### src/rtl/tx_packet_sched.sv
// rtl/tx_packet_sched.sv - round-robin scheduler for the shared USB serial TX path
// Grants token/data/handshake sources, paces their PISO bit by bit, then frames EOP and gap.
module tx_packet_sched #(
  parameter int LEN_W   = 10,
  parameter int EOP_CYC = 2,
  parameter int GAP_CYC = 1
) (
  input  logic             clk,
  input  logic             rst_n,
  input  logic             tok_req,
  input  logic [LEN_W-1:0] tok_len,
  input  logic             dat_req,
  input  logic [LEN_W-1:0] dat_len,
  input  logic             hs_req,
  input  logic [LEN_W-1:0] hs_len,
  output logic             tok_gnt,
  output logic             dat_gnt,
  output logic             hs_gnt,
  output logic [1:0]       sel,
  output logic             shift,
  output logic             eop,
  output logic             busy,
  output logic             pkt_done
);

  typedef enum logic [2:0] {
    S_IDLE  = 3'd0,
    S_GRANT = 3'd1,
    S_SEND  = 3'd2,
    S_EOP   = 3'd3,
    S_GAP   = 3'd4
  } state_t;

  localparam int PH_W = 8;
  localparam logic [PH_W-1:0] EOP_LAST = PH_W'(EOP_CYC - 1);
  localparam logic [PH_W-1:0] GAP_LAST = PH_W'(GAP_CYC - 1);

  // Source indices: 0 token, 1 data, 2 handshake
  localparam logic [1:0] SRC_TOK = 2'd0;
  localparam logic [1:0] SRC_DAT = 2'd1;
  localparam logic [1:0] SRC_HS  = 2'd2;

  state_t            state_q, state_d;
  logic [1:0]        ptr_q;
  logic [1:0]        win_q;
  logic [1:0]        win;
  logic [1:0]        sel_q;
  logic [LEN_W-1:0]  len_q;
  logic [LEN_W-1:0]  cnt_q;
  logic [LEN_W-1:0]  grant_len;
  logic [PH_W-1:0]   ph_q;
  logic              any_req;

  function automatic logic [1:0] sel_code(input logic [1:0] src);
    case (src)
      SRC_DAT: sel_code = 2'b11;
      SRC_HS:  sel_code = 2'b10;
      default: sel_code = 2'b01;
    endcase
  endfunction

  // Round-robin: first requester found searching from the pointer onward
  always_comb begin
    any_req = tok_req | dat_req | hs_req;
    win     = SRC_TOK;
    case (ptr_q)
      SRC_DAT: win = dat_req ? SRC_DAT : (hs_req  ? SRC_HS  : SRC_TOK);
      SRC_HS:  win = hs_req  ? SRC_HS  : (tok_req ? SRC_TOK : SRC_DAT);
      default: win = tok_req ? SRC_TOK : (dat_req ? SRC_DAT : SRC_HS);
    endcase
  end

  always_comb begin
    case (win_q)
      SRC_DAT: grant_len = dat_len;
      SRC_HS:  grant_len = hs_len;
      default: grant_len = tok_len;
    endcase
  end

  always_ff @(posedge clk or negedge rst_n) begin
    if (!rst_n) begin
      state_q <= S_IDLE;
      ptr_q   <= SRC_TOK;
      win_q   <= SRC_TOK;
      sel_q   <= 2'b01;
      len_q   <= '0;
      cnt_q   <= '0;
      ph_q    <= '0;
    end else begin
      state_q <= state_d;
      ph_q    <= (state_d == state_q) ? ph_q + PH_W'(1) : '0;
      case (state_q)
        S_IDLE: begin
          if (any_req) begin
            win_q <= win;
            sel_q <= sel_code(win);
          end
        end
        S_GRANT: begin
          len_q <= grant_len;
          cnt_q <= '0;
          ptr_q <= (win_q == SRC_HS) ? SRC_TOK : win_q + 2'd1;
        end
        S_SEND: cnt_q <= cnt_q + LEN_W'(1);
        default: ;
      endcase
    end
  end

  always_comb begin
    state_d = state_q;
    case (state_q)
      S_IDLE:  if (any_req) state_d = S_GRANT;
      S_GRANT: state_d = (grant_len == '0) ? S_EOP : S_SEND;
      S_SEND:  if (cnt_q == len_q - LEN_W'(1)) state_d = S_EOP;
      S_EOP:   if (ph_q == EOP_LAST) state_d = (GAP_CYC == 0) ? S_IDLE : S_GAP;
      S_GAP:   if (ph_q == GAP_LAST) state_d = S_IDLE;
      default: state_d = S_IDLE;
    endcase
  end

  always_comb begin
    tok_gnt  = (state_q == S_GRANT) && (win_q == SRC_TOK);
    dat_gnt  = (state_q == S_GRANT) && (win_q == SRC_DAT);
    hs_gnt   = (state_q == S_GRANT) && (win_q == SRC_HS);
    sel      = sel_q;
    shift    = (state_q == S_SEND);
    eop      = (state_q == S_EOP);
    busy     = (state_q != S_IDLE);
    pkt_done = ((state_q == S_GAP) && (ph_q == GAP_LAST)) ||
               ((GAP_CYC == 0) && (state_q == S_EOP) && (ph_q == EOP_LAST));
  end

endmodule

### config.mk
export PLATFORM = asap7
export DESIGN_NAME = tx_packet_sched
export DESIGN_NICKNAME = d
export VERILOG_FILES = /design/src/rtl/tx_packet_sched.sv
export SDC_FILE = /design/constraint.sdc
export NUM_CORES = 1
export LEC_CHECK = 0
export ABC_AREA = 1
export BUFFER_PORTS_ARGS = -buffer_cell BUFx2_ASAP7_75t_R
export CORE_MARGIN = 1
export CORE_UTILIZATION = 60
export CORNER = TC
export DETAILED_ROUTE_END_ITERATION = 10
export GPL_ROUTABILITY_DRIVEN = 0
export GPL_TIMING_DRIVEN = 0
export PLACE_DENSITY = 0.95
export SYNTH_ARGS = -nofsm -noshare
export SYNTH_HDL_FRONTEND = slang
export SYNTH_SLANG_ARGS = --single-unit
### constraint.sdc
# times in ps, capacitances in fF
create_clock -name clk -period 850 [get_ports clk]
set_clock_uncertainty 15 [all_clocks]
set_input_delay 42.5 -clock clk [delete_from_list [all_inputs] [get_ports clk]]
set_output_delay 42.5 -clock clk [all_outputs]
set_load 2 [all_outputs]
======== Word level (Yosys, flattened, before mapping) ========
Index checks and enable logic that the tools add are counted.
word-level totals
  register bits after elaboration ......... 37
  input port bits ......................... 35
  output and inout port bits .............. 9
  word-level logic and storage cells ...... 55
cells by class
  add/sub/neg operators ................... 4
  equality and inequality tests ........... 13
  mux-type cells .......................... 18
  bitwise operators ....................... 2
  reductions and logical operators ........ 11
operator list
  operator                                             count
  case mux 10 bit (2 select lines)                     2
  case mux 3 bit (5 select lines)                      1
  2-to-1 mux 2 bit                                     6
  2-to-1 mux 3 bit                                     4
  adder 10 x 1 -> 10 bit, second input constant        1
  equality test 10 bit                                 1
  zero test 10 bit                                     1
  subtractor 10 x 1 -> 10 bit, second input constant   1
  adder 8 x 1 -> 8 bit, second input constant          1
  equality test 8 x 1 -> 1 bit, second input constant  1
  zero test 8 bit                                      1
  2-to-1 mux 8 bit                                     1
  case mux 2 bit (2 select lines)                      2
  equality test 2 x 1 -> 1 bit, second input constant  3
  equality test 2 bit, second input constant           3
  equality test 3 x 2 -> 1 bit, second input constant  2
  logical AND 1 bit                                    4
  equality test 3 x 1 -> 1 bit, second input constant  1
  equality test 3 bit                                  1
  equality test 3 bit, second input constant           1
  zero test 3 bit                                      1
  nonzero test 3 bit                                   1
  adder 2 x 1 -> 2 bit, second input constant          1
  zero test 2 bit                                      1
  other kinds (4)                                      6

======== Longest topological paths before layout ========
Gate-level depths: netlist of the first run.
  word-level depth ........................ 7
  depth in mapped cells ................... 13

======== Least setup slack after synthesis of the first run ========
Ideal clock, no wire load.
  kind .................................... register to register
  start point ............................. register len_q[1]
  end point ............................... register ph_q[0]
  library setup time ...................... 28.6 ps
  arrival time ............................ 302.0 ps
  required time ........................... 806.4 ps
  path slack .............................. 504.4 ps
  stages on the path, launching flop included .. 11
  cell sequence ........................... DFFASRHQNx1 > NAND2x1 > NOR2x2 > NAND2x1 > XOR2x1 > NAND2x1 > NAND3x1 > NOR2x1 > AOI21x1 > OAI21x1 > NOR2x1
between the ends
  longest elaborated chain between the ends .. 6
RTL lines
  element                          line  source
  start: declaration               48    logic [LEN_W-1:0] len_q;
  start signal: assignment         101   len_q <= grant_len;
  subtractor 10 x 1 -> 10 bit      116   S_SEND: if (cnt_q == len_q - LEN_W'(1)) state_d = S_EOP;
  equality test 10 bit             116
  2-to-1 mux 3 bit                 116
  case mux 3 bit (5 select lines)  113   case (state_q)
  equality test 3 bit              92    ph_q <= (state_d == state_q) ? ph_q + PH_W'(1) : '0;
  2-to-1 mux 8 bit                 92
  end signal: assignment           92
  end: declaration                 51    logic [PH_W-1:0] ph_q;
Every way passes these cells.
A chain may end at the register's enable or synchronous reset.

======== Final worst setup path of the first run ========
  start point ............................. register len_q[1]
  end point ............................... register ph_q[1]
Same word-level chain as after synthesis.

==> results.py, run 1 <==
metrics = {
    "run_status": {
        "status": "complete, no violations",
    },
    "die": {
        "pin_count": 44,
        "coreArea_um2": 66.5,
        "rows": 30,
        "initial_core_util_pct": 61.2,
        "dieArea_um2": 105,
        "die_width_um": 10.2,
        "die_h_um": 10.2,
    },
    "synth": {
        "synth.area.top_cells": "DFFASRHQNx1 34%, NOR2x1 13%, NAND2x1 9.5%, NAND3x1 6.3%, XOR2x2 5.9%",
        "syn-cell-area_um2": 40.7,
        "syn_avg_cell_area_um2": 0.127,
        "ys_seq_area_share_pct": 34.5,
        "ys.flop_type": "DFFASRHQNx1",
        "synth_top_area_cell": "DFFASRHQNx1",
        "async_reset_ff_share_pct": 100,
        "yosys_register_bits": 37,
        "synthTopCellsByCount": "59 x NOR2x1, 44 x NAND2x1, 43 x INVx1",
        "yosys_warnings": 1,
        "ys_types": 26,
        "synth_top_area_share_pct": 34.5,
        "synthMostInstantiatedCell": "NOR2x1",
        "syn_inst": 320,
    },
    "placed_design": {
        "portBuffers": 43,
        "hpwl_um": 609,
        "dpl_cell_area_um2": 47.2,
    },
    "setup_path": {
        "cp_data_required_time_ps": 869,
        "endpoint_kind": "register",
        "cpLargestDelayFamily": "simple AND/OR/NAND/NOR gates",
        "cp_max_fo": 8,
        "cp.arrival_ps": 401,
        "worst_path_max_delay_cell": "DFFASRHQNx1",
        "critPathLaunchType": "register",
        "worst-path-buf-inv": 0,
        "critPathMaxStageDelay_ps": 88,
        "regToRegSetupSlack_ps": 468,
        "path_class": "register to register",
        "crit_chain": "NAND2x1 > NOR2x2 > NAND2x1 > XOR2x1 > NAND2x1 > NAND3x1 > NOR2x1 > AOI21x1 > OAI21x1 > NOR2x1",
        "r2r_start": "len_q[1]$_DFFE_PN0P_",
        "r2r_cells": 10,
        "r2r_end": "ph_q[1]$_DFF_PN0_",
        "cpMostUsedCell": "NAND2x1",
    },
    "pwr": {
        "power_density_nw_per_um2": 6310,
        "leakage_nw": 31.9,
        "vdd_drop_max_mv": 1.63,
        "totalPowerFinal_w": 0.000302,
    },
    "cells_and_area": {
        "syn_to_final_growth_pct": 17.6,
        "drive_gt1_share_pct": 25.6,
        "antenna-diode-count": 0,
        "design_area_um2": 47.9,
        "fill_cells": 311,
        "final-seq-area_um2": 14.0,
        "final_util_pct": 72.0,
        "multi_input_area_um2": 23.8,
        "layout.nets": 442,
    },
    "clock_network": {
        "clock_sinks": 37,
        "h-tree-depth": 2,
        "root_buffer": "BUFx2",
        "cts-resized-gates": 0,
        "numCtsBuffers": 5,
        "hold_buffers": 0,
        "clk_latency_ps": 53,
        "cts_buffer_depth": 2,
        "postCtsSetupBuffers": 0,
        "clkSlewWorstSetupHoldPaths_ps": 34,
        "tritoncts": "built",
    },
    "min_path": {
        "hold_path_class": "input port to register",
        "whs_path_depth": 3,
        "hp-start": "tok_len[3]",
        "hold-path-endpoint": "len_q[3]$_DFFE_PN0P_",
    },
    "drt": {
        "m3RoutedLength_um": 401,
        "wirelength_um": 748,
        "firstDrtPassIters": 4,
        "antenna_left": 0,
        "wl_per_cell_um": 1.60,
        "drc": 0,
        "routed-wl-m4_um": 81,
        "first_iter_violations": 48,
        "vias_per_cell": 6.21,
        "wl_m2_um": 237,
        "dr_total_vias": 2900,
    },
    "timing": {
        "slew_headroom_pct": 47.5,
        "rsz0062_at_grt": "false",
        "tns_ps": 0,
        "tightest_slew_ps": 168,
        "slew_violations": 0,
        "timing.final.crit_period_ps": 382,
        "hold_viol": 0,
        "fin_crit_sh_pct": 44.9,
        "setup_viol": 0,
        "fmax_ghz": 2.62,
    },
    "global_route": {
        "grt_overflow": 0,
        "grt_pass1_wl_um": 1250,
        "grt_start_max_net_pins": 38,
        "grt.total_usage_pct": 9.51,
        "grt_pass1_vias": 2844,
    },
    "job": {
        "max-cap-violations": 0,
    },
}
[routing by layer]
metal / global-route usage (%) / share of wire, % / vias to the layer above
M2: 19.4 / 32 / 1533
M7: 0 / 0 / -
M3: 21.1 / 54 / 188
M4: 2.72 / 11 / 37
M6: 0 / 0 / 0
M1: - / - / 1142
M5: 2.84 / 3.7 / 0
[cell families (layout without fill, tap and decap cells)]
kind of cell | after synthesis | in the layout | share of synthesized area [%]
buffers and inverters | 55 | 106 | 6.88
other | 1 | 37 | 0.107
flip-flops | 37 | 37 | 34.5
AND/OR/NAND/NOR | 156 | 156 | 36.7
XOR/XNOR | 20 | 20 | 7.92
AO/OA/AOI/OAI | 51 | 51 | 13.9
[cell type report]
class,instances,share of cell area [%]
multi-input combinational,227,49.8
sequential,37,29.3
timing repair buffer,44,6.70
inverter,46,4.30
tap,60,3.66
tie,37,3.38
buffer,9,1.55
clock buffer,6,1.13
clock inverter,1,0.183
[report_power, final]
group	leakage [nW]	internal, W	total [W]	switching (W)
clock network	0.682	0.0000105	0.0000276	0.0000171
logic	25.3	0.0000770	0.000189	0.000112
registers	5.96	0.0000657	0.0000854	0.0000197
total	31.9	0.000153	0.000302	0.000148
[tightest hold or removal path: stages]
cell and delay [ps]:
BUFx2 16, AOI211x1 21, AOI21x1 11
[cell usage in the layout, fill, tap and decap left out, types with 5 or more instances in the layout]
cell type / Yosys / final
INVx1: 43 / 43
AO21x1: 18 / 18
NAND3x1: 16 / 16
AND3x1: 18 / 18
NOR2x1: 59 / 59
OA21x2: 5 / 5
XOR2x2: 15 / 15
AND2x2: 15 / 15
NAND2x1: 44 / 44
AOI21x1: 10 / 10
BUFx2: 7 / 56
TIEHIx1: 1 / 37
OAI21x1: 8 / 8
DFFASRHQNx1: 37 / 37
[registers in the layout (all words and copies together), names as in the netlist]
name	flops
len_q	10
ph_q	8
state_q	3
cnt_q	10
win_q	2
sel	2
ptr_q	2
[worst max path at each step]
| stage | from | to | slack [ps] | depth (start not counted) |
|---|---|---|---|---|
| finish | len_q[1]$_DFFE_PN0P_ | ph_q[1]$_DFF_PN0_ | 468 | 10 |
| global route | len_q[1]$_DFFE_PN0P_ | ph_q[1]$_DFF_PN0_ | 455 | 10 |
| CTS | state_q[0]$_DFF_PN0_ | dat_gnt | 470 | 6 |
| detailed placement | len_q[1]$_DFFE_PN0P_ | ph_q[1]$_DFF_PN0_ | 473 | 10 |
| global placement | len_q[1]$_DFFE_PN0P_ | ph_q[1]$_DFF_PN0_ | 478 | 10 |
| floorplan | len_q[1]$_DFFE_PN0P_ | ph_q[0]$_DFF_PN0_ | 504 | 10 |
[stage by stage]
| step | cells | hold slack (ps) | setup slack, ps |
|---|---|---|---|
| after floorplan | 356 | 0.832 | 504 |
| after global placement | 459 | 42.9 | 478 |
| after detailed placement | 459 | 43.1 | 473 |
| after CTS | 466 | 1.37 | 470 |
| after global routing | 467 | 2.92 | 455 |
| final | 467 | 3.92 | 468 |
Power figures use the tool's default switching activity.
==> run 2, diff against run 1 <==
--- a/config.mk
+++ b/config.mk
@@ -8,12 +8,12 @@
 export ABC_AREA = 1
 export BUFFER_PORTS_ARGS = -buffer_cell BUFx2_ASAP7_75t_R
 export CORE_MARGIN = 1
-export CORE_UTILIZATION = 60
+export CORE_UTILIZATION = 58
 export CORNER = TC
 export DETAILED_ROUTE_END_ITERATION = 10
 export GPL_ROUTABILITY_DRIVEN = 0
 export GPL_TIMING_DRIVEN = 0
-export PLACE_DENSITY = 0.95
+export PLACE_DENSITY = 0.93
 export SYNTH_ARGS = -nofsm -noshare
 export SYNTH_HDL_FRONTEND = slang
 export SYNTH_SLANG_ARGS = --single-unit
==> constraint.sdc (replaced) <==
# times in ps, capacitances in fF
create_clock -name clk -period 380 [get_ports clk]
set_clock_uncertainty 15 [all_clocks]
set_input_delay 19 -clock clk [delete_from_list [all_inputs] [get_ports clk]]
set_output_delay 19 -clock clk [all_outputs]
set_load 2 [all_outputs]
==> results.py, run 2 (same netlist as run 1, synthesis figures left out) <==
metrics = {
    "die": {
        "dieArea_um2": 108,
        "die_width_um": 10.4,
        "pin_count": 44,
        "die_h_um": 10.4,
        "initial_core_util_pct": 60.4,
        "rows": 30,
        "coreArea_um2": 67.4,
    },
    "setup_path": {
        "critPathMaxStageDelay_ps": 66,
        "regToRegSetupSlack_ps": 11,
        "r2r_end": "ph_q[1]$_DFF_PN0_",
        "critPathLaunchType": "register",
        "cp.arrival_ps": 392,
        "cp_max_fo": 10,
        "cp_data_required_time_ps": 402,
        "r2r_cells": 15,
        "path_class": "register to register",
        "endpoint_kind": "register",
        "worst_path_max_delay_cell": "DFFASRHQNx1",
        "crit_chain": "BUFx6f > INVx2 > BUFx4f > NAND3x1 > NAND2x1 > BUFx2 > NOR2x1 > NAND2x1 > NOR2x1 > NAND2x1 > OAI21x1 > AOI21x1 > OAI21x1 > BUFx6f > NOR2x1",
        "r2r_start": "win_q[1]$_DFFE_PN0P_",
    },
    "drt": {
        "antenna_left": 0,
        "first_iter_violations": 43,
        "vias_per_cell": 6.22,
        "wl_per_cell_um": 1.65,
        "wirelength_um": 819,
        "dr_total_vias": 3091,
        "firstDrtPassIters": 2,
        "drc": 0,
    },
    "placed_design": {
        "dpl_cell_area_um2": 47.2,
        "dp_slack_ps": 3.96,
        "portBuffers": 43,
        "hpwl_um": 605,
        "dp_cells": 459,
    },
    "cells_and_area": {
        "syn_to_final_growth_pct": 23.4,
        "layout.nets": 471,
        "mostFrequentLayoutCells": "83 x BUFx2, 58 x NOR2x1, 44 x NAND2x1, 43 x INVx1",
        "antenna-diode-count": 0,
        "layout_commonest_cell": "BUFx2",
        "design_area_um2": 50.2,
        "drive_gt1_share_pct": 30.9,
        "instances_no_fill": 497,
        "largest_registers": "cnt_q (10), len_q (10), ph_q (8)",
    },
    "clock_network": {
        "tritoncts": "built",
        "clk_latency_ps": 55,
        "clkSlewWorstSetupHoldPaths_ps": 38,
        "cts_buffer_depth": 2,
        "root_buffer": "BUFx2",
        "clock_sinks": 37,
        "numCtsBuffers": 5,
        "h-tree-depth": 2,
    },
    "timing": {
        "fin_crit_sh_pct": 97.2,
        "slew_headroom_pct": 46.5,
        "setup_viol": 0,
        "slew_violations": 0,
        "hold_viol": 0,
        "tightest_slew_ps": 171,
        "timing.hold.ws_ps": 1.31,
        "fin_ws_ps": 10.7,
        "fmax_ghz": 2.71,
        "tns_ps": 0,
        "timing.final.crit_period_ps": 369,
    },
    "global_route": {
        "grt_overflow": 0,
        "grt_start_max_net_pins": 37,
        "grt_pass1_wl_um": 1300,
        "grt.total_usage_pct": 9.34,
        "grt_pass1_vias": 2950,
    },
    "min_path": {
        "hp-start": "tok_len[4]",
        "hold_path_class": "input port to register",
        "hold-path-endpoint": "len_q[4]$_DFFE_PN0P_",
        "whs_path_depth": 6,
    },
    "job": {
        "max-cap-violations": 0,
    },
    "pwr": {
        "power_density_nw_per_um2": 14200,
        "vdd_drop_max_mv": 3.76,
        "leakage_nw": 34.4,
    },
    "run_status": {
        "status": "complete, no violations",
    },
}
==> run 2: worst max path at each step <==
stage          cells after the start                  from           endpoint  slack (ps)
6_report                          15  win_q[1]$_DFFE_PN0P_  ph_q[1]$_DFF_PN0_          11
5_1_grt                           15  win_q[1]$_DFFE_PN0P_  ph_q[1]$_DFF_PN0_        -0.4
4_1_cts                           10  len_q[1]$_DFFE_PN0P_  ph_q[1]$_DFF_PN0_           2
3_5_place_dp                      10  len_q[1]$_DFFE_PN0P_  ph_q[7]$_DFF_PN0_           4
3_3_place_gp                      10  len_q[1]$_DFFE_PN0P_  ph_q[1]$_DFF_PN0_           9
2_1_floorplan                     10  len_q[1]$_DFFE_PN0P_  ph_q[0]$_DFF_PN0_          34
==> run 2: through the flow <==
stage	total power, W	utilization (%)
final	0.000714	74.5
after floorplan	0.000554	-
after global routing	0.000736	74.5
after CTS	0.000694	74.1
after global placement	0.000606	70.0
after detailed placement	0.000614	70.0
==> run 2: timing repair <==
item	4_1_cts	5_1_grt
hold buffers	28	0
hold endpoints to repair	46	0
setup endpoints to repair	0	8
setup buffers	0	2
resized for setup	0	2
==> run 2: cell type report <==
cell class,count,area [µm²]
multi-input cells,227,23.9
fillers,311,17.1
flip-flops and latches,37,14.0
repair buffers,73,5.41
inverters,46,2.06
well taps,60,1.75
tie cells,37,1.62
plain buffers,9,0.773
clock buffers,6,0.539
clock inverters,2,0.160
==> run 2: worst max-delay path, delay by kind of cell (launching register included) <==
kind | cells | cell delay, ps
buffers and inverters | 5 | 115
and+or+nand+nor | 7 | 99
DFF | 1 | 66
AOI/OAI and AO/OA | 3 | 48
==> run 2: power breakdown <==
part | total (W) | switching (W) | leakage (nW) | internal [W]
Sequential | 0.000190 | 0.0000428 | 5.96 | 0.000147
Clock | 0.0000663 | 0.0000418 | 0.759 | 0.0000245
Combinational | 0.000457 | 0.000263 | 27.7 | 0.000194
Total | 0.000714 | 0.000348 | 34.4 | 0.000366
==> run 2: per-layer routing <==
layer  routed length, µm  up-vias  global-route usage [%]
M7                     0        -                       0
M6                     0        0                       0
M5                    30        0                    2.82
M4                    87       38                    2.90
M3                   440      199                    20.9
M2                   260     1653                    18.5
M1                     -     1201                       -
==> run 3, diff against run 2 <==
--- a/config.mk
+++ b/config.mk
@@ -10,10 +10,12 @@
 export CORE_MARGIN = 1
 export CORE_UTILIZATION = 58
 export CORNER = TC
+export CTS_CLUSTER_SIZE = 30
 export DETAILED_ROUTE_END_ITERATION = 10
 export GPL_ROUTABILITY_DRIVEN = 0
 export GPL_TIMING_DRIVEN = 0
 export PLACE_DENSITY = 0.93
+export SETUP_SLACK_MARGIN = 30.0
 export SYNTH_ARGS = -nofsm -noshare
 export SYNTH_HDL_FRONTEND = slang
 export SYNTH_SLANG_ARGS = --single-unit
==> results.py, run 3 (same netlist as run 1, synthesis figures left out) <==
metrics = {
    "setup_path": {
        "r2r_cells": 12,
        "path_class": "register to register",
        "cp_data_required_time_ps": 400,
        "cp.arrival_ps": 374,
        "critPathLaunchType": "register",
        "r2r_start": "win_q[0]$_DFFE_PN0P_",
        "endpoint_kind": "register",
        "startpoint": "win_q[0]$_DFFE_PN0P_",
        "regToRegSetupSlack_ps": 26,
        "cp_max_fo": 8,
    },
    "global_route": {
        "grt.total_usage_pct": 10.1,
        "grt_overflow": 0,
        "grt_pass1_vias": 3035,
        "grt_start_max_net_pins": 37,
        "grt_pass1_wl_um": 1390,
    },
    "drt": {
        "first_iter_violations": 49,
        "firstDrtPassIters": 4,
        "antenna_left": 0,
        "wl_per_cell_um": 1.74,
        "dr_total_vias": 3179,
        "drc": 0,
        "wirelength_um": 880,
        "vias_per_cell": 6.27,
    },
    "placed_design": {
        "portBuffers": 43,
        "hpwl_um": 605,
        "dp_cells": 459,
        "dp_slack_ps": 3.96,
    },
    "die": {
        "dieArea_um2": 108,
        "initial_core_util_pct": 60.4,
        "pin_count": 44,
        "coreArea_um2": 67.4,
        "die_h_um": 10.4,
        "die_width_um": 10.4,
        "rows": 30,
    },
    "min_path": {
        "hold_path_class": "input port to register",
        "hp-start": "tok_len[4]",
        "whs_path_depth": 6,
    },
    "pwr": {
        "power_density_nw_per_um2": 14400,
        "vdd_drop_max_mv": 3.69,
        "leakage_nw": 36.0,
        "totalPowerFinal_w": 0.000740,
    },
    "job": {
        "max-cap-violations": 0,
    },
    "clock_network": {
        "clkSlewWorstSetupHoldPaths_ps": 38,
        "tritoncts": "built",
        "cts_buffer_depth": 2,
        "root_buffer": "BUFx2",
        "clock_sinks": 37,
        "numCtsBuffers": 5,
        "clk_latency_ps": 55,
        "h-tree-depth": 2,
    },
    "cells_and_area": {
        "mostFrequentLayoutCells": "79 x BUFx2, 58 x NOR2x1, 43 x INVx1, 41 x NAND2x1",
        "instances_no_fill": 507,
        "multi_input_area_um2": 24.1,
        "layout_commonest_cell": "BUFx2",
        "final_util_pct": 76.2,
        "drive_gt1_share_pct": 33.1,
        "final-seq-area_um2": 14.0,
        "syn_to_final_growth_pct": 26.2,
        "largest_registers": "cnt_q (10), len_q (10), ph_q (8)",
        "fill_cells": 292,
        "layout.nets": 481,
        "antenna-diode-count": 0,
    },
    "timing": {
        "rsz0062_at_grt": "true",
        "fin_crit_sh_pct": 93.2,
        "tightest_slew_ps": 165,
        "slew_headroom_pct": 48.4,
        "tns_ps": 0,
        "slew_violations": 0,
        "fmax_ghz": 2.82,
        "fin_ws_ps": 25.9,
        "timing.final.crit_period_ps": 354,
        "setup_viol": 0,
        "hold_viol": 0,
    },
    "run_status": {
        "status": "complete, no violations",
    },
}
run 3: critical path: stages (launching register included):
cell         delay, ps
DFFASRHQNx1         81
BUFx3               31
NOR2x2              18
NAND2x1             13
NAND2x1             13
NOR2x1              15
NAND2x1             16
NOR2x1              17
NAND2x1             20
OAI21x1             14
AOI21x1             19
OAI21x1             36
NOR2x1              20
run 3: layout make-up:
cell class | count | area share [%]
Multi-Input combinational cell | 227 | 46.9
Buffer | 9 | 1.62
Clock buffer | 6 | 1.05
Tie cell | 37 | 3.15
Clock inverter | 2 | 0.312
Timing Repair Buffer | 83 | 12.2
Inverter | 46 | 4.09
Tap cell | 60 | 3.41
Sequential cell | 37 | 27.3
run 3: per-stage QoR:
| step | hold WS [ps] | instance area, µm² |
|---|---|---|
| 2_1_floorplan | -22.7 | 42.3 |
| 3_5_place_dp | 37.9 | 47.2 |
| 5_1_grt | 2.73 | 51.3 |
| 4_1_cts | 1.84 | 50.9 |
| 6_report | 2.18 | 51.3 |
| 3_3_place_gp | 38.9 | 47.2 |
run 3: worst paths after layout:
check	endpoint
max	ph_q[0]$_DFF_PN0_
min	len_q[4]$_DFFE_PN0P_
max reg2reg	ph_q[0]$_DFF_PN0_
min reg2reg	sel[0]$_DFFE_PN1P_
max in group asynchronous	ph_q[1]$_DFF_PN0_
min in group asynchronous	sel[0]$_DFFE_PN1P_
run 3: power by group:
part	total [W]	internal, W	switching [W]
combinational	0.000488	0.000210	0.000278
sequential	0.000186	0.000147	0.0000389
clock	0.0000661	0.0000246	0.0000416
run 3: per-layer routing:
metal / global-route usage (%) / wire, µm / vias to the layer above
M1: - / - / 1222
M2: 19.9 / 266 / 1708
M3: 23.1 / 478 / 209
M4: 2.90 / 99 / 40
M5: 2.79 / 35 / 0
M6: 0 / 0 / 0
M7: 0 / 0 / -
run 3: repair_timing:
action	CTS	global route
pin swaps	6	15
setup buffers	11	3
gates resized for setup	5	6
hold buffers	26	0
hold endpoints to repair	46	0
setup endpoints to repair	10	10
